File: src/rtl/rf_wb_arbiter_if.sv
// Writeback request bundle: NUM_REQ sources, each with valid/addr/data, and a one-hot ready back.
// Requesters use the master modport and the arbiter uses the slave modport.
interface rf_wb_arbiter_if #(
  parameter int unsigned NUM_REQ = 2,
  parameter int unsigned XLEN    = 32,
  parameter int unsigned AW      = 5
);
  logic [NUM_REQ-1:0]      req_valid;
  logic [NUM_REQ*AW-1:0]   req_addr;
  logic [NUM_REQ*XLEN-1:0] req_data;
  logic [NUM_REQ-1:0]      req_ready;

  modport master (
    output req_valid,
    output req_addr,
    output req_data,
    input  req_ready
  );

  modport slave (
    input  req_valid,
    input  req_addr,
    input  req_data,
    output req_ready
  );
endinterface

File: src/rtl/rf_wb_arbiter.sv
// Round-robin arbiter for the single reg_file write port, with a pending-write scoreboard.
// Optional RF_WB_ARB_PERF_EN adds a saturating count of cycles with two or more requesters valid.
module rf_wb_arbiter #(
  parameter int unsigned NUM_REQ = 2,
  parameter int unsigned XLEN    = 32,
  parameter int unsigned AW      = 5
) (
  input  logic              clk,
  input  logic              reset,
  rf_wb_arbiter_if.slave    req,
  input  logic              claim_valid,
  input  logic [AW-1:0]     claim_addr,
  output logic [31:0]       busy,
`ifdef RF_WB_ARB_PERF_EN
  output logic [31:0]       conflict_cnt,
`endif
  output logic              wr_en,
  output logic [AW-1:0]     wr_addr,
  output logic [XLEN-1:0]   wr_data
);

  localparam int unsigned PtrW = (NUM_REQ > 1) ? $clog2(NUM_REQ) : 1;

  logic [PtrW-1:0] ptr_q, ptr_d;
  logic            wr_en_q, wr_en_d;
  logic [AW-1:0]   wr_addr_q, wr_addr_d;
  logic [XLEN-1:0] wr_data_q, wr_data_d;
  logic [31:0]     busy_q, busy_d;

  logic [NUM_REQ-1:0] ready;
  logic               gnt_found;
  logic [PtrW-1:0]    gnt_idx;
  logic               handshake;
  logic [AW-1:0]      gnt_addr;
  logic [XLEN-1:0]    gnt_data;

  function automatic logic [PtrW-1:0] wrap_idx(input logic [PtrW-1:0] base,
                                               input int unsigned off);
    int unsigned sum;
    sum = (int'(base) + off) % NUM_REQ;
    return sum[PtrW-1:0];
  endfunction

  // Scan upward from the pointer; the first valid index wins.
  always_comb begin
    gnt_found = 1'b0;
    gnt_idx   = '0;
    for (int unsigned off = 0; off < NUM_REQ; off++) begin
      if (!gnt_found && req.req_valid[wrap_idx(ptr_q, off)]) begin
        gnt_found = 1'b1;
        gnt_idx   = wrap_idx(ptr_q, off);
      end
    end
  end

  always_comb begin
    ready = '0;
    if (gnt_found && !reset) begin
      ready[gnt_idx] = 1'b1;
    end
  end

  assign req.req_ready = ready;
  assign handshake     = |(req.req_valid & ready);

  always_comb begin
    gnt_addr = '0;
    gnt_data = '0;
    for (int unsigned i = 0; i < NUM_REQ; i++) begin
      if (ready[i]) begin
        gnt_addr = req.req_addr[i*AW +: AW];
        gnt_data = req.req_data[i*XLEN +: XLEN];
      end
    end
  end

  always_comb begin
    ptr_d = ptr_q;
    if (handshake) begin
      ptr_d = (gnt_idx == PtrW'(NUM_REQ - 1)) ? '0 : gnt_idx + 1'b1;
    end
  end

  // An x0 grant releases the requester but never reaches reg_file.
  always_comb begin
    wr_en_d   = 1'b0;
    wr_addr_d = wr_addr_q;
    wr_data_d = wr_data_q;
    if (handshake && (gnt_addr != '0)) begin
      wr_en_d   = 1'b1;
      wr_addr_d = gnt_addr;
      wr_data_d = gnt_data;
    end
  end

  // Clear on the reg_file commit edge, then apply the claim so a same-edge claim wins.
  always_comb begin
    busy_d = busy_q;
    if (wr_en_q) begin
      busy_d[wr_addr_q] = 1'b0;
    end
    if (claim_valid) begin
      busy_d[claim_addr] = 1'b1;
    end
    busy_d[0] = 1'b0;
  end

  always_ff @(posedge clk) begin
    if (reset) begin
      ptr_q     <= '0;
      wr_en_q   <= 1'b0;
      wr_addr_q <= '0;
      wr_data_q <= '0;
      busy_q    <= '0;
    end else begin
      ptr_q     <= ptr_d;
      wr_en_q   <= wr_en_d;
      wr_addr_q <= wr_addr_d;
      wr_data_q <= wr_data_d;
      busy_q    <= busy_d;
    end
  end

  assign wr_en   = wr_en_q;
  assign wr_addr = wr_addr_q;
  assign wr_data = wr_data_q;
  assign busy    = busy_q;

`ifdef RF_WB_ARB_PERF_EN
  logic [31:0] conflict_cnt_q, conflict_cnt_d;
  logic [31:0] n_valid;

  always_comb begin
    n_valid = '0;
    for (int unsigned i = 0; i < NUM_REQ; i++) begin
      n_valid = n_valid + {31'd0, req.req_valid[i]};
    end
  end

  always_comb begin
    conflict_cnt_d = conflict_cnt_q;
    if ((n_valid >= 32'd2) && (conflict_cnt_q != 32'hFFFF_FFFF)) begin
      conflict_cnt_d = conflict_cnt_q + 32'd1;
    end
  end

  always_ff @(posedge clk) begin
    if (reset) begin
      conflict_cnt_q <= '0;
    end else begin
      conflict_cnt_q <= conflict_cnt_d;
    end
  end

  assign conflict_cnt = conflict_cnt_q;
`endif

endmodule
File: src/flat_wrapper.sv
// flat-port wrapper written by rule: the top's interface ports become plain ports
module rf_wb_arbiter_flat 
#(
  parameter int unsigned NUM_REQ = 2,
  parameter int unsigned XLEN    = 32,
  parameter int unsigned AW      = 5
)
  (clk, reset, claim_valid, claim_addr, busy, wr_en, wr_addr, wr_data, req_req_valid, req_req_addr, req_req_data, req_req_ready);
  rf_wb_arbiter_if #(.NUM_REQ(NUM_REQ), .XLEN(XLEN), .AW(AW)) req_i ();
  input  logic clk;
  input  logic reset;
  input  logic claim_valid;
  input  logic [AW-1:0] claim_addr;
  output logic [31:0] busy;
  output logic wr_en;
  output logic [AW-1:0] wr_addr;
  output logic [XLEN-1:0] wr_data;
  input wire logic [$bits(req_i.req_valid)-1:0] req_req_valid;
  input wire logic [$bits(req_i.req_addr)-1:0] req_req_addr;
  input wire logic [$bits(req_i.req_data)-1:0] req_req_data;
  output wire logic [$bits(req_i.req_ready)-1:0] req_req_ready;
  assign req_i.req_valid = req_req_valid;
  assign req_i.req_addr = req_req_addr;
  assign req_i.req_data = req_req_data;
  assign req_req_ready = req_i.req_ready;
  rf_wb_arbiter #(.NUM_REQ(NUM_REQ), .XLEN(XLEN), .AW(AW)) u_core (.clk(clk), .reset(reset), .req(req_i), .claim_valid(claim_valid), .claim_addr(claim_addr), .busy(busy), .wr_en(wr_en), .wr_addr(wr_addr), .wr_data(wr_data));
endmodule
File: config.mk
export PLATFORM = ihp-sg13g2
export DESIGN_NAME = rf_wb_arbiter_flat
export DESIGN_NICKNAME = d
export VERILOG_FILES = /design/src/rtl/rf_wb_arbiter_if.sv /design/src/rtl/rf_wb_arbiter.sv /design/src/flat_wrapper.sv
export SDC_FILE = /design/constraint.sdc
export NUM_CORES = 1
export LEC_CHECK = 0
export BUFFER_PORTS_ARGS = -buffer_cell sg13g2_buf_2
export CORE_AREA = 18 18 138 129
export DETAILED_ROUTE_END_ITERATION = 8
export DIE_AREA = 0 0 156 147
export PLACE_DENSITY = 0.81
export SLEW_MARGIN = 40
export SYNTH_ARGS = -nofsm -noshare
export SYNTH_HDL_FRONTEND = slang
export SYNTH_SLANG_ARGS = --single-unit
File: constraint.sdc
create_clock -name clk -period 1.35 [get_ports clk]
set_input_delay 0.0675 -clock clk [delete_from_list [all_inputs] [get_ports clk]]
set_output_delay 0.0675 -clock clk [all_outputs]
set_load 0.005 [all_outputs]
# Word level (Yosys, flattened, before mapping)
# Cells that the tools add are included.
word_totals:
  reg_bits: 71
  latch_bits: 0
  mem_bits_rw: 0
  romBits: 0
  out_inout_bits: 72
  word_cells: 53
  mem_count: 0
classes:
  addsub: 2
  n_mul: 0
  div: 0
  n_lt_le_gt_ge: 8
  eq_ne: 0
  shifts: 0
  mux: 23
  bitwise_logic: 4
  n_reduce_logical: 10
ops:
  columns: ["op", "n"]
  rows:
  - ["$mux 32", 4]
  - ["$and 32x32->32", 1]
  - ["$not 32->32", 1]
  - ["$or 32x32->32", 1]
  - ["$mux 1", 13]
  - ["$lt 5x6->1 const B", 2]
  - ["$demux 1 s5", 2]
  - ["$ge 5x1->1 const B", 2]
  - ["$mux 5", 2]
  - ["$logic_and 1x1->1", 6]
  - ["$lt 1x2->1 const B", 3]
  - ["$reduce_bool 5->1", 1]
  - ["$add 1x1->1 const B", 2]
  - ["$and 2x2->2", 1]
  - ["$logic_not 1->1", 2]
  - ["$mux 2", 1]
  - ["$reduce_or 2->1", 1]
  - ["$demux 1 s1", 1]
  - ["$ge 1x1->1 const B", 1]

# Depth between registers and ports, before layout
# Gate-level depths: netlist (run 1).
depth:
  word_depth: 16
  ltp_mapped: 8

# Least setup slack after synthesis (run 1)
# OpenSTA, ideal clock, no wires.
synth_path:
  path_kind: "flip-flop to flip-flop"
  startpoint: "register u_core.ptr_q"
  endpoint: "register u_core.wr_data_q[0], in the netlist u_core.wr_data[0]"
  setup_time_ps: 138
  arrival_ps: 992
  required_time_ps: 1212
  setup_slack_ps: 220
  stages_incl_launch_ff: 9
  period_less_slack_ps: 1130
  path_cell_list: "dfrbpq_1 nand2b_2 a22oi_1 a21o_2 buf_8 nand3_1 buf_4 buf_8 a221oi_1"
synth_between:
  elab_chain_len: 15
synth_lines:
  columns: ["item", "line_no", "rtl"]
  rows:
  - ["start, declared", "rf_wb_arbiter.sv:24", "logic [PtrW-1:0] ptr_q, ptr_d;"]
  - ["start signal, assigned", "rf_wb_arbiter.sv:116", "ptr_q <= ptr_d;"]
  - ["$mux 1 (implied by the code) (2 in a row)", "rf_wb_arbiter.sv:49", "if (!gnt_found && req.req_valid[wrap_idx(ptr_q, off)]) begin"]
  - ["$mux 1", "rf_wb_arbiter.sv:49", null]
  - ["$logic_not 1->1", "rf_wb_arbiter.sv:49", null]
  - ["$logic_and 1x1->1", "rf_wb_arbiter.sv:49", null]
  - ["$mux 1", "rf_wb_arbiter.sv:49", null]
  - ["$lt 1x2->1 (implied by the code) or $ge 1x1->1 (tied branches)", "rf_wb_arbiter.sv:59", "ready[gnt_idx] = 1'b1;"]
  - ["$logic_and 1x1->1 (implied by the code)", "rf_wb_arbiter.sv:59", null]
  - ["$mux 1 (implied by the code)", "rf_wb_arbiter.sv:59", null]
  - ["$demux 1 s1", "rf_wb_arbiter.sv:59", null]
  - ["$mux 2 *", "rf_wb_arbiter.sv:58", "if (gnt_found && !reset) begin"]
  - ["$mux 5 (2 in a row)", "rf_wb_arbiter.sv:70", "if (ready[i]) begin"]
  - ["$reduce_bool 5->1", "rf_wb_arbiter.sv:89", "if (handshake && (gnt_addr != '0)) begin"]
  - ["$logic_and 1x1->1", "rf_wb_arbiter.sv:89", null]
  - ["end signal, assigned", "rf_wb_arbiter.sv:119", "wr_data_q <= wr_data_d;"]
  - ["end, declared", "rf_wb_arbiter.sv:27", "logic [XLEN-1:0] wr_data_q, wr_data_d;"]
# Mark *: on every way between the ends. The rest lies on a longest branch, timed or not. The select of a mux whose other input is x is not followed.
# A chain may end at the register's enable or synchronous reset.

# Worst setup path after layout (run 1)
# Same ends and word-level chain as after synthesis.

==> flow_metrics.env, run 1 <==
export IMPL_maxCapViolations=0
export IMPL_drt_first_pass_iters=5
export IMPL_dr_first_iter_drc_count=332
export IMPL_root_buffer="buf_4"
export IMPL_clk_insertion_delay_late_ns=0.32
export IMPL_htree_levels=4
export IMPL_coreArea_mm2=0.0131
export IMPL_clockBufferDepth=2
export IMPL_peakVddDrop_uv=12200
export IMPL_setup_violations_final=0
export IMPL_cp_start_kind="flop"
export IMPL_vias_per_cell=5.88
export IMPL_stdcell_area_mm2=0.00944
export IMPL_start_util=0.483
export IMPL_ys_seq_elements=70
export IMPL_antenna_found_initial=0
export IMPL_rsz0062_at_grt="true"
export IMPL_drive_above_1_share=0.282
export IMPL_cp_data_required_time_ns=1.51
export IMPL_power_per_cell_area_mw_per_mm2=551
export IMPL_n_tap_cell=0
export IMPL_crit_type="reg2reg"
export IMPL_hold_slack_ns=0.0100
export IMPL_register_area_mm2=0.00343
export IMPL_dieArea_mm2=0.0229
export IMPL_fill_cells=576
export IMPL_placed_area_mm2=0.00819
export IMPL_cts_tree="done"
export IMPL_clkSinkCount=70
export IMPL_place_hpwl_um=13600
export IMPL_grt_pass1_vias=3758
export IMPL_fin_skew_ns=0.00552
export IMPL_fmax_ghz=0.761
export IMPL_grt_total_usage=0.104
export IMPL_yosysSeqAreaShare=0.542
export IMPL_route_vias_total=3961
export IMPL_dp_slack_ns=-0.0224
export IMPL_ios=156
export IMPL_hold_path_class="in2reg"
export IMPL_nets=750
export IMPL_multiInputGateArea_mm2=0.00251
export IMPL_fp_row_count=29
export IMPL_setup_ws_ns=0.0367
export IMPL_overflow=0
export IMPL_relSlewSlack=0.855
export IMPL_cellLeakagePower_nw=302
export IMPL_period_share=0.973
export IMPL_yosys_cell_types_count=26
export IMPL_postSynthAreaPerCell_um2=17.2
export IMPL_fp_dieW_um=156
export IMPL_dieHeight_um=147
export IMPL_drcViolationCount=0
export IMPL_synth_area_mm2=0.00633
export IMPL_final_max_slew_viol_count=0
export IMPL_gp_congestion=0.610
export IMPL_cp_max_fo=6
export IMPL_power_mw=5.20
export IMPL_clk_pin_slew_ns=0.03
export IMPL_wl_per_cell_um=27.4
export IMPL_ant_nets=0
export IMPL_grt_pass1_wl_um=26400
export IMPL_status="finished with violations"
export IMPL_grt_max_degree=17
export IMPL_syn_inst=368
export IMPL_crit_path_end_kind="flop"
export IMPL_min_period_ns=1.31
export IMPL_diodes=0
export IMPL_cp_arrival_ns=1.48
export IMPL_syn_to_final_growth_pct=49.0
export IMPL_yosysWarningCount=1
export IMPL_final_hold_viol_count=0
export IMPL_worstMarginPinSlew_ns=0.363
export IMPL_wl_um=18400
export IMPL_port_buffers=154
export IMPL_cts_inserted_buffers=17
export IMPL_violations="fanout limit"
export IMPL_drv_fanout=1
## worst max-delay path: stages (launching register included)
cell,delay (ns)
dfrbpq_1,0.20
nand2b_2,0.12
buf_1,0.08
nand2_1,0.07
nor2_2,0.13
buf_2,0.14
buf_2,0.11
a22oi_1,0.09
a221oi_1,0.21
## metal layers
metal	wire length, um	part of all wire	up-vias	track usage
Metal3	7830	0.42	184	0.156
Metal5	0	0	-	0
Metal4	1100	0.060	0	0.00199
Metal2	9500	0.52	1824	0.273
Metal1	-	-	1953	-
## repair_timing
action                                  4_1_cts  5_1_grt
pin swaps                                     2        8
hold buffers                                 36        3
setup buffers                                 3        8
endpoints found under the hold margin        24        3
endpoints found under the setup margin        2       23
gates resized for setup                       1       12
## worst paths after layout
check / to / depth (start not counted) / slack, ns / startpoint
worst max-delay path: u_core.wr_data[0] / 8 / 0.04 / u_core.ptr_q
worst min-delay path: u_core.wr_data[7] / 3 / 0.01 / req_req_data[39]
worst max register to register: u_core.wr_data[0] / 8 / 0.04 / u_core.ptr_q
worst min register to register: u_core.busy[4] / 2 / 0.31 / u_core.busy[4]
## cell usage in the layout, fill, tap and decap left out, types with 7 or more instances in the layout
cell / netlist / layout
buf_2: 3 / 159
a21oi_1: 24 / 23
tiehi: 1 / 70
o21ai_1: 19 / 19
inv_1: 6 / 16
a22oi_1: 49 / 49
a221oi_1: 32 / 32
dfrbpq_1: 70 / 70
nand3_1: 9 / 9
buf_1: 25 / 40
buf_8: 5 / 20
dlygate4sd3_1: 0 / 39
nand2_1: 26 / 26
nor2_1: 49 / 49
and2_1: 12 / 12
nand2b_1: 7 / 7
## final cells by class
| class | count | share of cell area |
|---|---|---|
| Sequential cell | 70 | 0.363 |
| Multi-Input combinational cell | 255 | 0.266 |
| Timing Repair Buffer | 245 | 0.266 |
| Tie cell | 71 | 0.0546 |
| Clock buffer | 17 | 0.0415 |
| Clock inverter | 10 | 0.00577 |
| Inverter | 6 | 0.00346 |
## power by group
group / internal, mW / switching [mW] / total [mW]
Combinational: 0.342 / 0.350 / 0.691
Clock: 0.913 / 0.570 / 1.48
Sequential: 2.97 / 0.0571 / 3.02
Total: 4.22 / 0.976 / 5.20
## cell usage after synthesis, drive strengths merged
library cell,number,area (um^2)
nand2,27,200
inv,6,32.7
and2,12,109
a221oi,32,464
a22oi,49,532
nand2b,8,78.0
nand3,9,81.6
o21ai,19,172
and3,4,50.8
a21oi,24,218
nand3b,3,38.1
tiehi,1,7.26
nor2,50,367
nor2b,3,27.2
nor3,6,54.4
tielo,1,7.26
a21o,3,43.5
nand4,6,65.3
dfrbpq,70,3430
buf,35,356
## kinds of logic after synthesis
group | Yosys count | synth area share
buf+inv | 41 | 0.0613
other cells | 2 | 0.00229
simple gates | 128 | 0.169
flops | 70 | 0.542
compound gates | 127 | 0.226
## state kept, by name, indices dropped and copies added, names as in the netlist
register,cells
u_core.wr_data,32
u_core.busy,31
u_core.wr_addr,5
u_core.ptr_q,1
u_core.wr_en,1
## through the flow
| step | cells | setup TNS [ns] | util |
|---|---|---|---|
| after floorplan | 437 | 0 | - |
| after global placement | 597 | 0 | 0.625 |
| after detailed placement | 597 | -0.0332 | 0.625 |
| after CTS | 663 | 0 | 0.706 |
| after global routing | 674 | -0.230 | 0.720 |
| final | 674 | 0 | 0.720 |
No activity file was read; power rests on OpenSTA's default activity.
==> run 2, diff against run 1 <==
--- a/config.mk
+++ b/config.mk
@@ -6,10 +6,12 @@
 export NUM_CORES = 1
 export LEC_CHECK = 0
 export BUFFER_PORTS_ARGS = -buffer_cell sg13g2_buf_2
-export CORE_AREA = 18 18 138 129
+export CELL_PAD_IN_SITES_DETAIL_PLACEMENT = 1
+export CELL_PAD_IN_SITES_GLOBAL_PLACEMENT = 1
+export CORE_AREA = 18 18 161 150
 export DETAILED_ROUTE_END_ITERATION = 8
-export DIE_AREA = 0 0 156 147
-export PLACE_DENSITY = 0.81
+export DIE_AREA = 0 0 179 168
+export PLACE_DENSITY_LB_ADDON = 0.1
 export SLEW_MARGIN = 40
 export SYNTH_ARGS = -nofsm -noshare
 export SYNTH_HDL_FRONTEND = slang
==> flow_metrics.env, run 2 (synthesized netlist as in run 1, its figures left out) <==
export IMPL_drcViolationCount=0
export IMPL_clkSinkCount=70
export IMPL_cp_data_required_time_ns=1.48
export IMPL_setup_violations_final=0
export IMPL_stdcell_count=650
export IMPL_min_period_ns=1.34
export IMPL_cts_inserted_buffers=17
export IMPL_htree_levels=4
export IMPL_drive_above_1_share=0.308
export IMPL_final_max_slew_viol_count=0
export IMPL_gp_congestion=0.528
export IMPL_status="finished with violations"
export IMPL_hold_path_class="in2reg"
export IMPL_vias_per_cell=5.62
export IMPL_largest_reg_flops=32
export IMPL_setup_ws_ns=0.00626
export IMPL_sequentialPowerShare=0.483
export IMPL_clkPwrFrac=0.408
export IMPL_cp_start_kind="flop"
export IMPL_rr_worst_depth=8
export IMPL_intPower_mw=5.09
export IMPL_wl_um=19000
export IMPL_crit_type="reg2reg"
export IMPL_violations="fanout limit"
export IMPL_antenna_found_initial=0
export IMPL_dp_cells=608
export IMPL_worstMarginPinSlew_ns=0.430
export IMPL_hold_slack_ns=0.0173
export IMPL_relSlewSlack=0.828
export IMPL_final_common_cell="buf_2"
export IMPL_peakVddDrop_uv=13700
export IMPL_diodes=0
export IMPL_cts_tree="done"
export IMPL_gr_usage_metal3=0.136
export IMPL_grt_total_usage=0.0844
export IMPL_power_per_cell_area_mw_per_mm2=664
export IMPL_clk_pin_slew_ns=0.03
export IMPL_final_hold_viol_count=0
export IMPL_rsz0062_at_grt="true"
export IMPL_grt_pass1_wl_um=28600
export IMPL_port_buffers=154
export IMPL_cp_max_fo=6
export IMPL_clockBufferDepth=2
export IMPL_swShare=0.186
export IMPL_grt_max_degree=17
export IMPL_fp_row_count=34
export IMPL_fmax_ghz=0.744
export IMPL_drv_fanout=1
export IMPL_dieArea_mm2=0.0301
export IMPL_grtUsagemetal2=0.208
export IMPL_wl_per_cell_um=29.3
export IMPL_fin_skew_ns=0.00750
export IMPL_nets=726
export IMPL_coreArea_mm2=0.0183
export IMPL_mostFrequentLayoutCells="buf_2 (163), tiehi (70), dfrbpq_1 (69), nor2_1 (49), a22oi_1 (49)"
export IMPL_clk_insertion_delay_late_ns=0.29
export IMPL_maxCapViolations=0
export IMPL_crit_path_end_kind="flop"
export IMPL_grt_pass1_vias=4048
export IMPL_dp_slack_ns=-0.0116
export IMPL_place_hpwl_um=15000
export IMPL_power_switching_mw=1.17
export IMPL_cellLeakagePower_nw=555
export IMPL_cp_arrival_ns=1.48
export IMPL_syn_to_final_growth_pct=48.8
export IMPL_hold_path_depth=3
export IMPL_start_util=0.346
export IMPL_overflow=0
export IMPL_root_buffer="buf_8"
export IMPL_route_vias_total=3650
export IMPL_metal4_usage=0
export IMPL_n_tap_cell=0
export IMPL_dieHeight_um=168
export IMPL_fp_dieW_um=179
export IMPL_drt_first_pass_iters=4
export IMPL_period_share=0.995
export IMPL_dr_first_iter_drc_count=177
export IMPL_ant_nets=0
export IMPL_grt_busiest_layer="Metal2"
export IMPL_ios=156
export IMPL_comb_power_share=0.109
export IMPL_final_util=0.515
run 2: timing repair:
item | CTS | global route
pin swaps | 3 | 10
endpoints found under the hold margin | 5 | 0
gates resized for setup | 0 | 11
hold buffers | 6 | 0
setup buffers | 1 | 9
endpoints found under the setup margin | 2 | 24
run 2: layer usage:
| metal | wire length, um | share of wire |
|---|---|---|
| Metal2 | 10400 | 0.55 |
| Metal3 | 8450 | 0.44 |
| Metal4 | 195 | 0.010 |
| Metal5 | 8 | 0.00042 |
run 2: cell type report:
class	count	area, um^2
fillers	1281	8890
flip-flops and latches	70	3430
multi-input cells	255	2500
repair buffers	221	2140
clock buffers	17	749
tie cells	71	515
clock inverters	10	54.4
inverters	6	32.7
run 2: stage by stage:
step | cell area [um^2] | TNS (ns) | total power, mW
floorplan | 6830 | 0 | 3.35
global placement | 8350 | 0 | 3.64
detailed placement | 8350 | -0.0211 | 3.66
CTS | 9260 | 0 | 6.24
global route | 9430 | -0.540 | 6.47
finish | 9430 | 0 | 6.26
run 2: critical path, stage by stage, from the launching register on:
cell and delay [ns]:
dfrbpq_2 0.19, nand2b_2 0.15, a22oi_1 0.14, a21o_2 0.16
nand3_1 0.12, buf_1 0.11, buf_8 0.08, buf_16 0.07
a221oi_1 0.16
run 2: worst paths after layout:
path | from | end | slack (ns)
max | u_core.ptr_q | u_core.wr_data[20] | 0.006
min | req_req_data[59] | u_core.wr_data[27] | 0.02
max reg2reg | u_core.ptr_q | u_core.wr_data[20] | 0.006
min reg2reg | u_core.busy[24] | u_core.busy[24] | 0.31
run 2: power groups by stage:
stage               clock network, mW  registers (mW)  logic (mW)
floorplan                           0            3.04       0.311
global placement                    0            3.05       0.592
detailed placement                  0            3.05       0.610
CTS                              2.59            3.03       0.625
global route                     2.68            3.04       0.752
finish                           2.55            3.03       0.681
==> run 3, diff against run 2 <==
--- a/config.mk
+++ b/config.mk
@@ -8,9 +8,9 @@
 export BUFFER_PORTS_ARGS = -buffer_cell sg13g2_buf_2
 export CELL_PAD_IN_SITES_DETAIL_PLACEMENT = 1
 export CELL_PAD_IN_SITES_GLOBAL_PLACEMENT = 1
-export CORE_AREA = 18 18 161 150
+export CORE_AREA = 18 18 156 145
 export DETAILED_ROUTE_END_ITERATION = 8
-export DIE_AREA = 0 0 179 168
+export DIE_AREA = 0 0 174 163
 export PLACE_DENSITY_LB_ADDON = 0.1
 export SLEW_MARGIN = 40
 export SYNTH_ARGS = -nofsm -noshare
==> flow_metrics.env, run 3 (synthesized netlist as in run 1, its figures left out) <==
export IMPL_worstMarginPinSlew_ns=0.487
export IMPL_relSlewSlack=0.806
export IMPL_swShare=0.192
export IMPL_crit_path_end_kind="flop"
export IMPL_gr_usage_metal3=0.127
export IMPL_nets=759
export IMPL_mostFrequentLayoutCells="buf_2 (162), tiehi (70), dfrbpq_1 (69), dlygate4sd3_1 (50)"
export IMPL_ios=156
export IMPL_crit_path_cell_trace="nand2b_2 > a22oi_1 > a21o_2 > nand3_1 > buf_8 > buf_1 > a221oi_1"
export IMPL_fin_skew_ns=0.00373
export IMPL_power_mw=5.24
export IMPL_maxCapViolations=0
export IMPL_path_buf_inv=2
export IMPL_placed_area_mm2=0.00826
export IMPL_dr_first_iter_drc_count=198
export IMPL_grt_pass1_wl_um=29500
export IMPL_diodes=0
export IMPL_grtUsagemetal2=0.259
export IMPL_cp_start_kind="flop"
export IMPL_cts_inserted_buffers=17
export IMPL_clockBufferDepth=2
export IMPL_crit_type="reg2reg"
export IMPL_comb_power_share=0.134
export IMPL_drive_above_1_share=0.281
export IMPL_grt_total_usage=0.0927
export IMPL_gp_congestion=0.558
export IMPL_wl_um=19600
export IMPL_drt_first_pass_iters=4
export IMPL_clkPwrFrac=0.289
export IMPL_dp_cells=601
export IMPL_stdcell_count=683
export IMPL_hold_path_class="in2reg"
export IMPL_sequentialPowerShare=0.577
export IMPL_cellLeakagePower_nw=474
export IMPL_drv_fanout=1
export IMPL_final_common_cell="buf_2"
export IMPL_final_hold_viol_count=1
export IMPL_peakVddDrop_uv=6960
export IMPL_cts_tree="done"
export IMPL_stdcell_area_mm2=0.00960
export IMPL_metal4_usage=0.00294
export IMPL_final_max_slew_viol_count=0
export IMPL_clk_insertion_delay_late_ns=0.33
export IMPL_hold_slack_ns=-0.00346
export IMPL_coreArea_mm2=0.0172
export IMPL_overflow=0
export IMPL_fp_dieW_um=174
export IMPL_route_vias_total=3795
export IMPL_cp_max_fo=8
export IMPL_clk_pin_slew_ns=0.03
export IMPL_tns_ns=0
export IMPL_grt_max_degree=17
export IMPL_violations="hold timing, fanout limit"
export IMPL_antenna_found_initial=0
export IMPL_drcViolationCount=0
export IMPL_fp_row_count=33
export IMPL_place_hpwl_um=14000
export IMPL_power_switching_mw=1.01
export IMPL_n_tap_cell=0
export IMPL_slowest_delay_ns=0.19
export IMPL_largest_reg_flops=32
export IMPL_cp_data_required_time_ns=1.53
export IMPL_final_util=0.559
export IMPL_intPower_mw=4.23
export IMPL_start_util=0.369
export IMPL_path_delay_family="compound AO/OA/AOI/OAI gates"
export IMPL_grt_pass1_vias=4010
export IMPL_cp_arrival_ns=1.46
export IMPL_wl_per_cell_um=28.7
export IMPL_dieArea_mm2=0.0284
export IMPL_fmax_ghz=0.781
export IMPL_setup_violations_final=0
export IMPL_crit_slowest_cell="dfrbpq_2"
export IMPL_min_period_ns=1.28
export IMPL_root_buffer="buf_4"
export IMPL_vias_per_cell=5.56
export IMPL_ant_nets=0
export IMPL_status="finished with violations"
export IMPL_period_share=0.948
export IMPL_port_buffers=154
export IMPL_dieHeight_um=163
export IMPL_grt_busiest_layer="Metal2"
export IMPL_htree_levels=4
export IMPL_power_per_cell_area_mw_per_mm2=546
export IMPL_rsz0062_at_grt="true"
export IMPL_clkSinkCount=70
export IMPL_syn_to_final_growth_pct=51.5
[run 3: power by group through the flow]
stage	Clock, mW	Sequential [mW]	Combinational, mW
floorplan	0	3.04	0.311
global placement	0	3.05	0.570
detailed placement	0	3.05	0.583
CTS	1.55	3.02	0.674
global route	1.65	3.03	0.778
finish	1.51	3.02	0.705
[run 3: worst paths after layout]
check | end | slack, ns | from | depth (start not counted)
max reg2reg | u_core.wr_data[17] | 0.07 | u_core.ptr_q | 7
max | u_core.wr_data[17] | 0.07 | u_core.ptr_q | 7
min | u_core.wr_data[15] | -0.003 | req_req_data[15] | 3
min reg2reg | u_core.busy[17] | 0.31 | u_core.busy[17] | 2
[run 3: metrics by stage]
step,worst slack [ns],hold slack (ns)
2_1_floorplan,0.220,0.198
3_3_place_gp,0.0721,0.295
3_5_place_dp,-0.00481,0.297
4_1_cts,0.00925,0.000275
5_1_grt,-0.0316,-0.0147
6_report,0.0699,-0.00346
[run 3: final cells by class]
cell class / instances / area, um^2
tie: 71 / 515
clock inverter: 10 / 54.4
fill: 1179 / 7590
sequential: 70 / 3430
multi-input combinational: 255 / 2500
clock buffer: 17 / 392
inverter: 6 / 32.7
timing repair buffer: 254 / 2670
[run 3: worst min-delay path, stage by stage]
cell	delay, ns
buf_2	0.06
a22oi_1	0.07
a221oi_1	0.07
[run 3: timing repair]
action / in CTS / in global routing
pin swaps: 1 / 7
setup buffers: 0 / 5
hold buffers: 49 / 1
gates resized for setup: 3 / 8
gates cloned: 0 / 0
endpoints found under the hold margin: 28 / 1
endpoints found under the setup margin: 11 / 31
[run 3: layer usage]
layer | vias to the layer above | routed length [um]
Metal4 | 2 | 632
Metal2 | 1728 | 11300
Metal1 | 1969 | -
Metal3 | 96 | 7630
Metal5 | - | 7
